--- src/rtl/mult_acc_pkg.sv ---
// Shared types and constants for the multiply-accumulate datapath.
package mult_acc_pkg;

    localparam int PROD_W_DEF = 16;
    localparam int ACC_W_DEF  = 24;
    localparam int LEN_W_DEF  = 8;

    typedef enum logic [1:0] {
        IDLE  = 2'd0,
        ACCUM = 2'd1,
        DONE  = 2'd2
    } state_t;

    // Largest positive two's-complement value of a w-bit word (low w bits valid).
    function automatic logic [63:0] acc_max(input int w);
        return (64'd1 << (w - 1)) - 64'd1;
    endfunction

    // Most negative two's-complement value of a w-bit word (low w bits valid).
    function automatic logic [63:0] acc_min(input int w);
        return ~acc_max(w);
    endfunction

endpackage

--- src/rtl/mult_accumulator_add_sat.sv ---
// Combinational accumulator adder: sign-extends the product, flags signed overflow,
// and clamps to the signed range when MULT_ACC_SAT_EN is defined (wraps otherwise).
module acc_add_sat
    import mult_acc_pkg::*;
#(
    parameter int PROD_W = PROD_W_DEF,
    parameter int ACC_W  = ACC_W_DEF
) (
    input  logic [ACC_W-1:0]  acc_in,
    input  logic [PROD_W-1:0] prod,
    output logic [ACC_W-1:0]  sum,
    output logic              ovf
);

    logic [ACC_W-1:0] prod_ext;
    logic [ACC_W-1:0] raw_sum;

    generate
        if (ACC_W > PROD_W) begin : g_ext
            assign prod_ext = {{(ACC_W - PROD_W){prod[PROD_W-1]}}, prod};
        end else begin : g_noext
            assign prod_ext = prod;
        end
    endgenerate

    assign raw_sum = acc_in + prod_ext;
    assign ovf     = (acc_in[ACC_W-1] == prod_ext[ACC_W-1]) &&
                     (raw_sum[ACC_W-1] != acc_in[ACC_W-1]);

`ifdef MULT_ACC_SAT_EN
    localparam logic [63:0]      MAX64   = acc_max(ACC_W);
    localparam logic [63:0]      MIN64   = acc_min(ACC_W);
    localparam logic [ACC_W-1:0] SAT_MAX = MAX64[ACC_W-1:0];
    localparam logic [ACC_W-1:0] SAT_MIN = MIN64[ACC_W-1:0];

    // Overflow can only happen toward the common operand sign.
    assign sum = ovf ? (acc_in[ACC_W-1] ? SAT_MIN : SAT_MAX) : raw_sum;
`else
    assign sum = raw_sum;
`endif

endmodule

--- src/rtl/mult_accumulator.sv ---
// Sequential MAC behind the 8x8 signed multiplier: sums len products into acc.
// Saturating arithmetic is selected with the MULT_ACC_SAT_EN macro (default: wrap).
module mult_accumulator
    import mult_acc_pkg::*;
#(
    parameter int PROD_W = PROD_W_DEF,
    parameter int ACC_W  = ACC_W_DEF,
    parameter int LEN_W  = LEN_W_DEF
) (
    input  logic              clk,
    input  logic              rst,
    input  logic              start,
    input  logic [LEN_W-1:0]  len,
    input  logic [PROD_W-1:0] prod,
    input  logic              prod_valid,
    output logic              prod_ready,
    output logic [ACC_W-1:0]  acc,
    output logic              acc_valid,
    input  logic              acc_ready,
    output logic              busy,
    output logic              ovf
);

    state_t             state_reg;
    logic [ACC_W-1:0]   acc_reg;
    logic [ACC_W-1:0]   sum_next;
    logic [LEN_W-1:0]   count_reg;
    logic               ovf_reg;
    logic               prod_ready_reg;
    logic               acc_valid_reg;
    logic               busy_reg;
    logic               add_ovf;
    logic               xfer;

    acc_add_sat #(
        .PROD_W (PROD_W),
        .ACC_W  (ACC_W)
    ) u_add (
        .acc_in (acc_reg),
        .prod   (prod),
        .sum    (sum_next),
        .ovf    (add_ovf)
    );

    assign xfer = prod_valid && prod_ready_reg;

    // Handshake outputs are registered alongside the state so they track it exactly.
    always_ff @(posedge clk) begin
        if (rst) begin
            state_reg      <= IDLE;
            acc_reg        <= '0;
            count_reg      <= '0;
            ovf_reg        <= 1'b0;
            prod_ready_reg <= 1'b0;
            acc_valid_reg  <= 1'b0;
            busy_reg       <= 1'b0;
        end else begin
            case (state_reg)
                IDLE: begin
                    if (start) begin
                        acc_reg   <= '0;
                        ovf_reg   <= 1'b0;
                        count_reg <= len;
                        busy_reg  <= 1'b1;
                        if (len == '0) begin
                            state_reg     <= DONE;
                            acc_valid_reg <= 1'b1;
                        end else begin
                            state_reg      <= ACCUM;
                            prod_ready_reg <= 1'b1;
                        end
                    end
                end
                ACCUM: begin
                    if (xfer) begin
                        acc_reg   <= sum_next;
                        count_reg <= count_reg - LEN_W'(1);
                        if (add_ovf) begin
                            ovf_reg <= 1'b1;
                        end
                        if (count_reg == LEN_W'(1)) begin
                            state_reg      <= DONE;
                            prod_ready_reg <= 1'b0;
                            acc_valid_reg  <= 1'b1;
                        end
                    end
                end
                DONE: begin
                    if (acc_ready) begin
                        state_reg     <= IDLE;
                        acc_valid_reg <= 1'b0;
                        busy_reg      <= 1'b0;
                    end
                end
                default: begin
                    state_reg      <= IDLE;
                    prod_ready_reg <= 1'b0;
                    acc_valid_reg  <= 1'b0;
                    busy_reg       <= 1'b0;
                end
            endcase
        end
    end

    assign prod_ready = prod_ready_reg;
    assign acc_valid  = acc_valid_reg;
    assign busy       = busy_reg;
    assign acc        = acc_reg;
    assign ovf        = ovf_reg;

endmodule

--- config.mk ---
export PLATFORM = asap7
export DESIGN_NAME = mult_accumulator
export DESIGN_NICKNAME = d
export VERILOG_FILES = /design/src/rtl/mult_acc_pkg.sv /design/src/rtl/mult_accumulator_add_sat.sv /design/src/rtl/mult_accumulator.sv
export SDC_FILE = /design/constraint.sdc
export NUM_CORES = 1
export LEC_CHECK = 0
export ABC_AREA = 0
export BUFFER_PORTS_ARGS = -buffer_cell BUFx2_ASAP7_75t_R
export CAP_MARGIN = 40
export CORE_UTILIZATION = 50
export CORNER = WC
export DETAILED_ROUTE_END_ITERATION = 10
export PLACE_DENSITY_LB_ADDON = 0.1
export SLEW_MARGIN = 25
export SYNTH_ARGS = -nofsm -noshare
export SYNTH_HDL_FRONTEND = slang
export SYNTH_HIERARCHICAL = 1
export SYNTH_MINIMUM_KEEP_SIZE = 0
export SYNTH_SLANG_ARGS = --single-unit
--- constraint.sdc ---
# times in ps, capacitances in fF
create_clock -name clk -period 578 [get_ports clk]
set_input_delay 28.9 -clock clk [delete_from_list [all_inputs] [get_ports clk]]
set_output_delay 28.9 -clock clk [all_outputs]
set_load 5 [all_outputs]
==> summary.txt, run 1 <==
GRT
  • Congestion Overflow GR: 0
  • Wire length of the first global-routing pass: about 1800 um
  • Largest net degree at the start of global routing: 28
  • Total GRT Usage: 0.08664
  • Vias in the first global route: around 4,000

Final layout
  • Area Growth Syn to Fin: 10.72%
  • Share of cells above drive strength 1: 0.4894
  • Final net count: 548
  • Layout fillers: roughly 660
  • Area occupied by multi-input gates: about 39 sq um
  • Max reg flops: 24
  • Commonest non-fill, non-tap cell in the layout: BUFx2
  • # diodes: 0
  • Register area: 11.08 sq um
  • Finished Core Util: 0.5662
  • Commonest cells after routing, fill and taps aside: BUFx2 (80), AND2x2 (53), AND3x1 (41)

STA
  • Minimum clock period: approximately 560 ps
  • Fmax: 1787 MHz
  • RSZ-0062 raised after global routing: false
  • Fin crit share: 0.9684
  • Setup TNS: 0 ps
  • Slew margin rel.: 0.5236
  • Pins Over Slew Limit: 0
  • Final Hold Fails: 0
  • Slew of the pin with the lowest slew margin: around 150 ps
  • Count of final setup violators: 0
  • Clock Skews: 9.636 ps

Outcome
  • Status: finished clean

CTS
  • Clk slew on worst S/H paths: around 55 ps
  • Total CTS buffers: 5
  • Clock insertion delay at the later pin of the skew report: between 80 and 90 ps
  • Clock root buffer: BUFx2
  • CTS HTree Levels: 2
  • Clock Tree Buf Depth: 2
  • Clk sinks: 38
  • TritonCTS clock tree: done

Power
  • VDD IR-drop max: about 0.0013 V
  • Power Dens Cells: between 4000 and 5000 nW/um^2
  • Leak pwr: 0.8028 uW

Critical path
  • Crit-path max cell delay: approximately 90 ps
  • Critical path class: reg2reg
  • CP Cell Sequence: INVx2 > XOR2x1 > AND5x2 > AOI211x1 > AOI211x1 > OA21x2 > AND5x1 > AO21x2 > AND4x1 > OA21x2
  • CP Max Fanout: 6
  • Crit end category: flop
  • Slowest-stage cell, CP: DFFHQNx1
  • Critical Path RT: ~640 ps
  • CP Launch Type: flop
  • CP arrival: about 620 ps
  • Delay-heaviest family, CP: compound AO/OA/AOI/OAI gates
  • Critical path buffers and inverters: 1

Floorplan
  • Initial core utilization: 0.5114
  • IO Count: between 50 and 60
  • Core area: 106.4 sq um
  • Die area: roughly 150 sq um
  • Die Span Y: around 12 um
  • DIE WIDTH: roughly 12 um
  • Num rows: 38

Routing
  • Antenna-violating nets left: 0
  • Number of detailed-route iterations in the first pass: 4
  • Detailed router's first-iteration violation count: 80
  • Final wirelength: ~1100 um
  • Via-to-Cell Ratio: 7.270
  • Drt drc: 0
  • DR vias: 4,311
  • Drt wl/cell: about 1.8 um

Synth
  • Post-Syn Area: 54.40 sq um
  • Top FF cell, synth: DFFHQNx1
  • Syn nets: slightly below 500
  • Netlist cell types: 46
  • Number of synthesized register bits: 38
  • Async SR Flop Fraction: 0
  • Ys Warns: 33
  • Post-synthesis sequential area ratio: 0.2037
  • Post-Syn Instances: 465
  • Synth Area per Inst: 0.1170 sq um

Run
  • Max Cap Viol: 0

Hold path
  • Worst Hold Class: in2reg

Placement
  • Gp weighted congestion: 0.5344
  • DP Wirelength: between 800 and 900 um
  • IO Port Bufs: 56
synth_stat cells, types with 2 or more instances:
| master | number | area share |
|---|---|---|
| AND2x2 | 53 | 0.085 |
| AND3x1 | 41 | 0.066 |
| AND4x1 | 13 | 0.024 |
| AND5x1 | 3 | 0.0064 |
| AO211x2 | 2 | 0.0086 |
| AO21x1 | 39 | 0.063 |
| AO221x1 | 3 | 0.0080 |
| AO22x1 | 3 | 0.0072 |
| AO31x2 | 2 | 0.0086 |
| AO32x1 | 8 | 0.017 |
| AOI211x1 | 2 | 0.0064 |
| AOI21x1 | 8 | 0.017 |
| AOI221x1 | 3 | 0.011 |
| BUFx2 | 21 | 0.028 |
| BUFx3 | 7 | 0.011 |
| BUFx4f | 2 | 0.0043 |
| DFFHQNx1 | 38 | 0.20 |
| INVx1 | 44 | 0.035 |
| INVx2 | 2 | 0.0021 |
| MAJx2 | 13 | 0.031 |
| NAND2x1 | 15 | 0.024 |
| NAND3x1 | 3 | 0.0088 |
| NOR2x1 | 10 | 0.016 |
| NOR3x1 | 2 | 0.0059 |
| OA211x2 | 4 | 0.0086 |
| OA21x2 | 38 | 0.071 |
| OA22x2 | 2 | 0.0054 |
| OAI21x1 | 6 | 0.013 |
| OR2x2 | 5 | 0.0080 |
| OR3x1 | 10 | 0.016 |
| OR4x1 | 8 | 0.015 |
| OR5x1 | 2 | 0.0043 |
| XNOR2x1 | 4 | 0.013 |
| XNOR2x2 | 15 | 0.044 |
| XOR2x1 | 2 | 0.0064 |
| XOR2x2 | 22 | 0.065 |
worst reg2reg max path, delay by kind of cell, from the launching register on:
family | cells | stage delay, ps
compound gates | 5 | 192
simple gates | 3 | 178
flops | 1 | 90
xor+xnor | 1 | 50
buf+inv | 1 | 32
worst paths after layout:
path	from	end	slack, ps	depth (start not counted)
worst max-delay path	acc[4]$_SDFFE_PP0P_	ovf$_SDFFE_PP0P_	18	10
worst min-delay path	len[7]	count_reg[7]$_SDFFE_PP0P_	5	3
worst max register to register	acc[4]$_SDFFE_PP0P_	ovf$_SDFFE_PP0P_	18	10
worst min register to register	acc_valid$_SDFFE_PP0P_	acc_valid$_SDFFE_PP0P_	85	1
logic make-up (layout without fill, tap and decap cells):
kind of cell / count (synthesis) / in the layout / synth area share
XOR/XNOR: 43 / 43 / 0.1284
adder cells (fa/ha/maj): 14 / 14 / 0.03511
buffers and inverters: 78 / 130 / 0.08711
AO/OA/AOI/OAI: 123 / 123 / 0.2530
AND/OR/NAND/NOR: 169 / 169 / 0.2927
flip-flops: 38 / 38 / 0.2037
area by class of cell:
class,count,share of cell area
tap,76,0.03679
sequential,38,0.1840
inverter,46,0.03510
timing repair buffer,78,0.09562
clock buffer,6,0.007988
multi-input combinational,349,0.6405
what timing repair did:
item,4_1_cts,5_1_grt
hold buffers,2,2
hold endpoints to repair,4,2
endpoints found under the setup margin,0,3
resized for setup,0,1
setup buffers,0,1
metrics by stage:
stage,hold slack (ps),setup WS (ps),std cells,total power (uW),instance area [sq um]
global placement,73.59,29.29,582,213.4,59.37
global route,1.006,1.669,593,251.5,60.23
floorplan,63.34,0.4393,465,200.2,54.46
detailed placement,72.92,21.25,582,214.2,59.37
CTS,0.2819,13.64,590,242.5,60.00
finish,5.222,18.25,593,242.2,60.23
where the power goes:
part	total (uW)	switching, uW	internal [uW]
Sequential	81.0	6.91	74.0
Clock	30.4	20.9	9.42
Combinational	131	68.1	62.1
Total	242	95.9	145
per-layer routing:
| layer | global-route usage | routed length, um | share of wire | up-vias |
|---|---|---|---|---|
| M1 | - | - | - | 1708 |
| M2 | 0.1997 | 444 | 0.40 | 2376 |
| M3 | 0.1779 | 545 | 0.50 | 188 |
| M4 | 0.02184 | 72 | 0.066 | 39 |
| M5 | 0.02069 | 35 | 0.032 | 0 |
| M6 | 0 | 0 | 0 | 0 |
| M7 | 0 | 0 | 0 | - |
No activity file was read; power rests on OpenSTA's default activity.
==> inputs of run 2 (changes only) <==
--- a/config.mk
+++ b/config.mk
@@ -8,11 +8,12 @@
 export ABC_AREA = 0
 export BUFFER_PORTS_ARGS = -buffer_cell BUFx2_ASAP7_75t_R
 export CAP_MARGIN = 40
-export CORE_UTILIZATION = 50
+export CORE_UTILIZATION = 30
 export CORNER = WC
 export DETAILED_ROUTE_END_ITERATION = 10
 export PLACE_DENSITY_LB_ADDON = 0.1
-export SLEW_MARGIN = 25
+export SKIP_LAST_GASP = 1
+export SLEW_MARGIN = 20
 export SYNTH_ARGS = -nofsm -noshare
 export SYNTH_HDL_FRONTEND = slang
 export SYNTH_HIERARCHICAL = 1
==> run 2 against run 1 <==
Net effect:
- cell area increased by 2.6%
- sequential share of layout area decreased by 0.47 points
- hold slack got worse by 0.48 ps
- highest routed layer unchanged
- global-route usage decreased by 2.4 points
- critical path type unchanged
- cell count increased by 4.2%
- via count decreased by 1.8%
- die area increased by 55%
- sequential power decreased by 0.7%
- register-to-register slack improved by 5 ps
- utilization decreased by 22 points
- combinational power about the same
==> summary.txt, run 2 (synthesized netlist as in run 1, its figures left out) <==
STA
  • Slew of the pin with the lowest slew margin: between 150 and 200 ps
  • Fmax: 1803 MHz
  • Count of final setup violators: 0
  • RSZ-0062 raised after global routing: false
  • Min Hold Slack: 4.747 ps
  • Clock Skews: around 5.1 ps
  • Fin crit share: 0.9597
  • Pins Over Slew Limit: 0
  • Final Hold Fails: 0
  • Setup TNS: 0 ps
  • Slew margin rel.: 0.3752
  • Minimum clock period: ~550 ps
  • Final Worst Setup Slack: roughly 23 ps

Critical path
  • CP Max Fanout: 7
  • Critical Path RT: roughly 640 ps
  • Crit end category: flop
  • CP arrival: about 620 ps
  • Critical path class: reg2reg
  • CP Launch Type: flop

Placement
  • DP Wirelength: just over 900 um
  • Placed Cells: 603
  • Pre-CTS setup slack: slightly above 10 ps
  • Area post-placement: between 60 and 70 sq um
  • IO Port Bufs: between 50 and 60
  • Gp weighted congestion: roughly 0.52

CTS
  • Clock Tree Buf Depth: 2
  • Total CTS buffers: 5
  • CTS HTree Levels: 2
  • Clock root buffer: BUFx4
  • TritonCTS clock tree: done
  • Clk sinks: 38
  • Clock insertion delay at the later pin of the skew report: approximately 84 ps
  • Clk slew on worst S/H paths: between 30 and 40 ps

Floorplan
  • DIE WIDTH: 15.47 um
  • Die area: 239.2 sq um
  • Initial core utilization: 0.3070
  • Die Span Y: about 15 um
  • IO Count: between 50 and 60
  • Num rows: 49
  • Core area: roughly 180 sq um

Power
  • Clock power share: 0.211
  • VDD IR-drop max: 0.001142 V
  • Sw Share: 0.3666
  • Power Dens Cells: approximately 4400 nW/um^2
  • Gate power share: 0.493
  • Psw: about 100 uW
  • Leak pwr: 0.8241 uW
  • Int Power: around 170 uW
  • Seq pwr share: 0.296

GRT
  • Vias in the first global route: 3,809
  • Congestion Overflow GR: 0
  • Largest net degree at the start of global routing: 36
  • Wire length of the first global-routing pass: slightly below 2000 um
  • Total GRT Usage: 0.06299

Final layout
  • Final net count: 549
  • Commonest non-fill, non-tap cell in the layout: BUFx2
  • Share of cells above drive strength 1: 0.4942
  • Area Growth Syn to Fin: 13.62%
  • Post-route cell area: approximately 62 sq um
  • Commonest cells after routing, fill and taps aside: BUFx2 (76), AND2x2 (53), AND3x1 (41)
  • # diodes: 0
  • Post-Layout Cell Count: approximately 620
  • Max reg flops: 24

Routing
  • Drt wl/cell: roughly 2 um
  • Drt drc: 0
  • Via-to-Cell Ratio: 6.850
  • Detailed router's first-iteration violation count: between 70 and 80
  • Final wirelength: approximately 1300 um
  • Antenna-violating nets left: 0
  • DR vias: between 4,000 and 5,000
  • Number of detailed-route iterations in the first pass: 4

Hold path
  • Worst Hold Class: in2reg

Run
  • Max Cap Viol: 0

Outcome
  • Status: finished clean
==> run 2: area by class of cell <==
type	count	area [sq um]
fill	907	115.4
multi-input combinational	349	38.58
sequential	38	11.08
timing repair buffer	79	5.890
tap	98	2.858
inverter	46	2.129
clock buffer	8	1.268
==> run 2: power groups by stage <==
stage	registers (uW)	logic (uW)	clock network, uW
floorplan	81.1	119	0
global placement	83.0	134	0
detailed placement	83.0	134	0
CTS	80.3	135	59.0
global route	80.8	141	61.2
finish	80.4	134	57.2
==> run 2: worst max-delay path: stages (launching register included) <==
cell	delay (ps)
DFFHQNx1	79
INVx1	53
AO211x2	56
AO21x1	34
OA21x2	50
AO221x1	67
OR4x1	35
OA21x2	30
AND5x1	60
AND3x1	37
OA21x2	31
==> run 2: what timing repair did <==
item | 4_1_cts | 5_1_grt
endpoints found under the setup margin | 0 | 4
endpoints found under the hold margin | 6 | 0
hold buffers | 5 | 0
resized for setup | 0 | 1
setup buffers | 0 | 2
==> run 2: worst paths after layout <==
check | depth (start not counted) | start | to | slack (ps)
worst min register to register | 1 | acc_valid$_SDFFE_PP0P_ | acc_valid$_SDFFE_PP0P_ | 87
worst min-delay path | 3 | len[7] | count_reg[7]$_SDFFE_PP0P_ | 5
worst max register to register | 10 | acc[14]$_SDFFE_PP0P_ | acc[22]$_SDFFE_PP0P_ | 23
worst max-delay path | 10 | acc[14]$_SDFFE_PP0P_ | acc[22]$_SDFFE_PP0P_ | 23
==> run 2: layer usage <==
layer  wire (um)  GRT usage
M2           580     0.1556
M3           579     0.1187
M4            67    0.01793
M5            27    0.01406
M6             0          0
M7             0          0
==> run 2: metrics by stage <==
stage                     utilization  total power [uW]
after floorplan                     -             200.2
after global placement         0.3387             216.8
after detailed placement       0.3387             216.8
after CTS                      0.3479             274.0
after global routing           0.3488             282.9
final                          0.3488             271.4
==> inputs of run 3 (changes only) <==
--- a/config.mk
+++ b/config.mk
@@ -8,6 +8,7 @@
 export ABC_AREA = 0
 export BUFFER_PORTS_ARGS = -buffer_cell BUFx2_ASAP7_75t_R
 export CAP_MARGIN = 40
+export CORE_MARGIN = 2.5
 export CORE_UTILIZATION = 30
 export CORNER = WC
 export DETAILED_ROUTE_END_ITERATION = 10
@@ -16,6 +17,4 @@
 export SLEW_MARGIN = 20
 export SYNTH_ARGS = -nofsm -noshare
 export SYNTH_HDL_FRONTEND = slang
-export SYNTH_HIERARCHICAL = 1
-export SYNTH_MINIMUM_KEEP_SIZE = 0
 export SYNTH_SLANG_ARGS = --single-unit
==> run 3 against run 2 <==
Net effect:
- highest routed layer unchanged
- global-route usage is 1.0 points lower
- sequential power is 1% lower
- count of clock-buffer cells in the layout is 2 lower
- area after synthesis is 4.2% higher
- clock power is 29% lower
- synthesized cell count is 8.2% higher
- hold slack better by 1.8 ps
- worst setup slack worse by 50 ps
- clock skew is 0.99 ps higher
- largest cell class unchanged
- via count is 15% higher
- cell count is 10% higher
- die area is 47% higher
- the flow now finishes with violations (setup timing)
==> summary.txt, run 3 <==
Outcome
  • Status: finished with violations
  • Violated checks: setup timing

Floorplan
  • Die Span Y: roughly 19 um
  • DIE WIDTH: 18.75 um
  • Num rows: 50
  • Die area: approximately 350 sq um
  • Initial core utilization: 0.3074
  • IO Count: between 50 and 60
  • Core area: 184.4 sq um

Critical path
  • CP arrival: about 700 ps
  • Critical path buffers and inverters: 2
  • Crit Reg-Reg Endpoint: acc[20]$_SDFFE_PP0P_
  • Critical path class: reg2reg
  • CP Max Fanout: 3
  • Worst R2R Start: acc[0]$_SDFFE_PP0P_
  • Delay-heaviest family, CP: compound AO/OA/AOI/OAI gates
  • CP Launch Type: flop
  • R2R depth: 12
  • CP Cell Sequence: INVx3 > AND2x4 > FAx1 > INVx1 > MAJx2 > MAJx2 > AO221x1 > OA211x2 > OA21x2 > OA211x2 > OR5x1 > AO33x2
  • Crit-path max cell delay: approximately 90 ps
  • Reg-to-reg setup timing slack: -27 ps
  • Slowest-stage cell, CP: DFFHQNx1
  • Crit end category: flop
  • Critical Path RT: about 660 ps

STA
  • Count of final setup violators: 5
  • Final Hold Fails: 0
  • RSZ-0062 raised after global routing: true
  • Clock Skews: 6.067 ps
  • Fmax: between 1500 and 2000 MHz
  • Final Worst Setup Slack: -26.79 ps
  • Fin crit share: 1.046
  • Setup TNS: -73.78 ps
  • Minimum clock period: approximately 600 ps
  • Slew of the pin with the lowest slew margin: about 180 ps
  • Pins Over Slew Limit: 0
  • Slew margin rel.: 0.4452

Power
  • Leak pwr: about 0.9 uW
  • VDD IR-drop max: about 0.0011 V
  • Power Dens Cells: between 3000 and 4000 nW/um^2

Routing
  • Final wirelength: between 1500 and 2000 um
  • Number of detailed-route iterations in the first pass: 3
  • Detailed router's first-iteration violation count: 110
  • M3 Wirelength: 747 um
  • M2 wire length: 644 um
  • Drt drc: 0
  • Antenna-violating nets left: 0
  • Drt wl/cell: 2.250 um
  • Via-to-Cell Ratio: ~7.1
  • M4 wire length: around 100 um
  • DR vias: 4,866

Final layout
  • Max reg flops: 24
  • Post-route cell area: about 66 sq um
  • Commonest cells after routing, fill and taps aside: BUFx2 (93), INVx1 (56), DFFHQNx1 (38)
  • Share of cells above drive strength 1: 0.4131
  • Finished Core Util: 0.3573
  • Commonest non-fill, non-tap cell in the layout: BUFx2
  • Post-Layout Cell Count: 681
  • # diodes: 0
  • Final net count: between 600 and 700
  • Area Growth Syn to Fin: 16.26%

Placement
  • Placed Cells: between 600 and 700
  • Gp weighted congestion: between 0.5 and 0.6
  • Pre-CTS setup slack: -49.43 ps
  • Area post-placement: around 64 sq um
  • DP Wirelength: ~1200 um
  • IO Port Bufs: between 50 and 60

Hold path
  • WHS Endpoint: count_reg[7]$_SDFFE_PP0P_
  • Hold Crit Start: len[7]
  • Worst Hold Class: in2reg
  • Worst hold stages: 4

CTS
  • Clk sinks: 38
  • TritonCTS clock tree: done
  • Clock root buffer: BUFx4
  • Clock insertion delay at the later pin of the skew report: 86 ps
  • Total CTS buffers: 5
  • Clk slew on worst S/H paths: 38 ps
  • CTS HTree Levels: 2
  • Clock Tree Buf Depth: 2

Synth
  • Top FF cell, synth: DFFHQNx1
  • Post-Syn Area: about 57 sq um
  • Count leader, synth: INVx1
  • Share of the synthesized area in the top cell type: 0.1955
  • Syn nets: approximately 530
  • Ys Warns: 1
  • Number of synthesized register bits: 38
  • Leading area contributor after synthesis: DFFHQNx1
  • Netlist cell types: 41
  • Largest cells by area after synthesis: DFFHQNx1 (20%), AND3x1 (5.7%), AO21x1 (5.1%)
  • Most frequent cells after synthesis: INVx1 (56), DFFHQNx1 (38), AND3x1 (37), AO21x1 (33), BUFx2 (33)
  • Synth Area per Inst: ~0.11 sq um
  • Post-Syn Instances: around 500
  • Async SR Flop Fraction: 0
  • Post-synthesis sequential area ratio: 0.1955

GRT
  • Congestion Overflow GR: 0
  • Largest net degree at the start of global routing: 35
  • Total GRT Usage: 0.05250
  • Vias in the first global route: roughly 4,500
  • Wire length of the first global-routing pass: between 2000 and 2500 um

Run
  • Max Cap Viol: 0
-- run 3: changes by cell type after synthesis, moves of 13 or more --
cell,previous run,this run
AND2x2,53,25
OA211x2,4,18
OA21x2,38,25
OR3x1,10,26
XOR2x2,22,2
-- run 3: worst max path at each step --
stage / slack [ps] / cells after the start / start / endpoint
2_1_floorplan: -88 / 13 / acc[0]$_SDFFE_PP0P_ / acc[20]$_SDFFE_PP0P_
3_3_place_gp: -43 / 12 / acc[0]$_SDFFE_PP0P_ / acc[20]$_SDFFE_PP0P_
3_5_place_dp: -49 / 13 / acc[0]$_SDFFE_PP0P_ / acc[22]$_SDFFE_PP0P_
4_1_cts: -31 / 12 / acc[0]$_SDFFE_PP0P_ / acc[20]$_SDFFE_PP0P_
5_1_grt: -46 / 12 / acc[0]$_SDFFE_PP0P_ / acc[20]$_SDFFE_PP0P_
6_report: -27 / 12 / acc[0]$_SDFFE_PP0P_ / acc[20]$_SDFFE_PP0P_
-- run 3: timing repair --
action	4_1_cts	5_1_grt
hold endpoints to repair	4	0
pin swaps	14	13
setup buffers	3	5
hold buffers	4	0
setup endpoints to repair	8	10
gates resized for setup	3	2
-- run 3: cell families (layout without fill, tap and decap cells) --
| family | Yosys count | in the layout | synth area share |
|---|---|---|---|
| compound gates | 149 | 149 | 0.3169 |
| xor+xnor | 18 | 18 | 0.05118 |
| buf+inv | 100 | 178 | 0.09954 |
| simple gates | 189 | 189 | 0.3148 |
| fa+ha+maj | 9 | 9 | 0.02212 |
| flops | 38 | 38 | 0.1955 |
-- run 3: power breakdown --
part	switching [uW]	internal, uW	total, uW
sequential	7.27	72.2	79.6
clock	24.5	15.9	40.4
combinational	53.8	43.7	98.3
total	85.5	132	218
-- run 3: final cells by class --
| class | count | area, sq um |
|---|---|---|
| fill | 985 | 118.5 |
| multi-input combinational | 365 | 40.02 |
| sequential | 38 | 11.08 |
| timing repair buffer | 106 | 8.150 |
| inverter | 64 | 2.960 |
| tap | 100 | 2.916 |
| clock buffer | 6 | 0.6269 |
| clock inverter | 2 | 0.1458 |
-- run 3: worst reg2reg max path, stage by stage, from the launching register on --
cell and delay, ps:
DFFHQNx1 90, INVx3 16, AND2x4 29, FAx1 38
INVx1 22, MAJx2 41, MAJx2 42, AO221x1 50
OA211x2 61, OA21x2 44, OA211x2 49, OR5x1 65
AO33x2 60
-- run 3: per-stage QoR --
| stage | hold slack (ps) | power [uW] |
|---|---|---|
| global placement | 78.46 | 180.1 |
| finish | 6.523 | 218.3 |
| floorplan | 60.07 | 161.8 |
| global route | 1.853 | 228.2 |
| detailed placement | 78.95 | 180.1 |
| CTS | 2.872 | 220.1 |
-- run 3: metal layers --
layer	vias to the layer above	GRT usage	part of all wire
M1	1955	-	-
M6	0	0	0
M5	0	0.01186	0.023
M3	190	0.1059	0.49
M4	43	0.01815	0.068
M2	2678	0.1178	0.42
M7	-	0	0
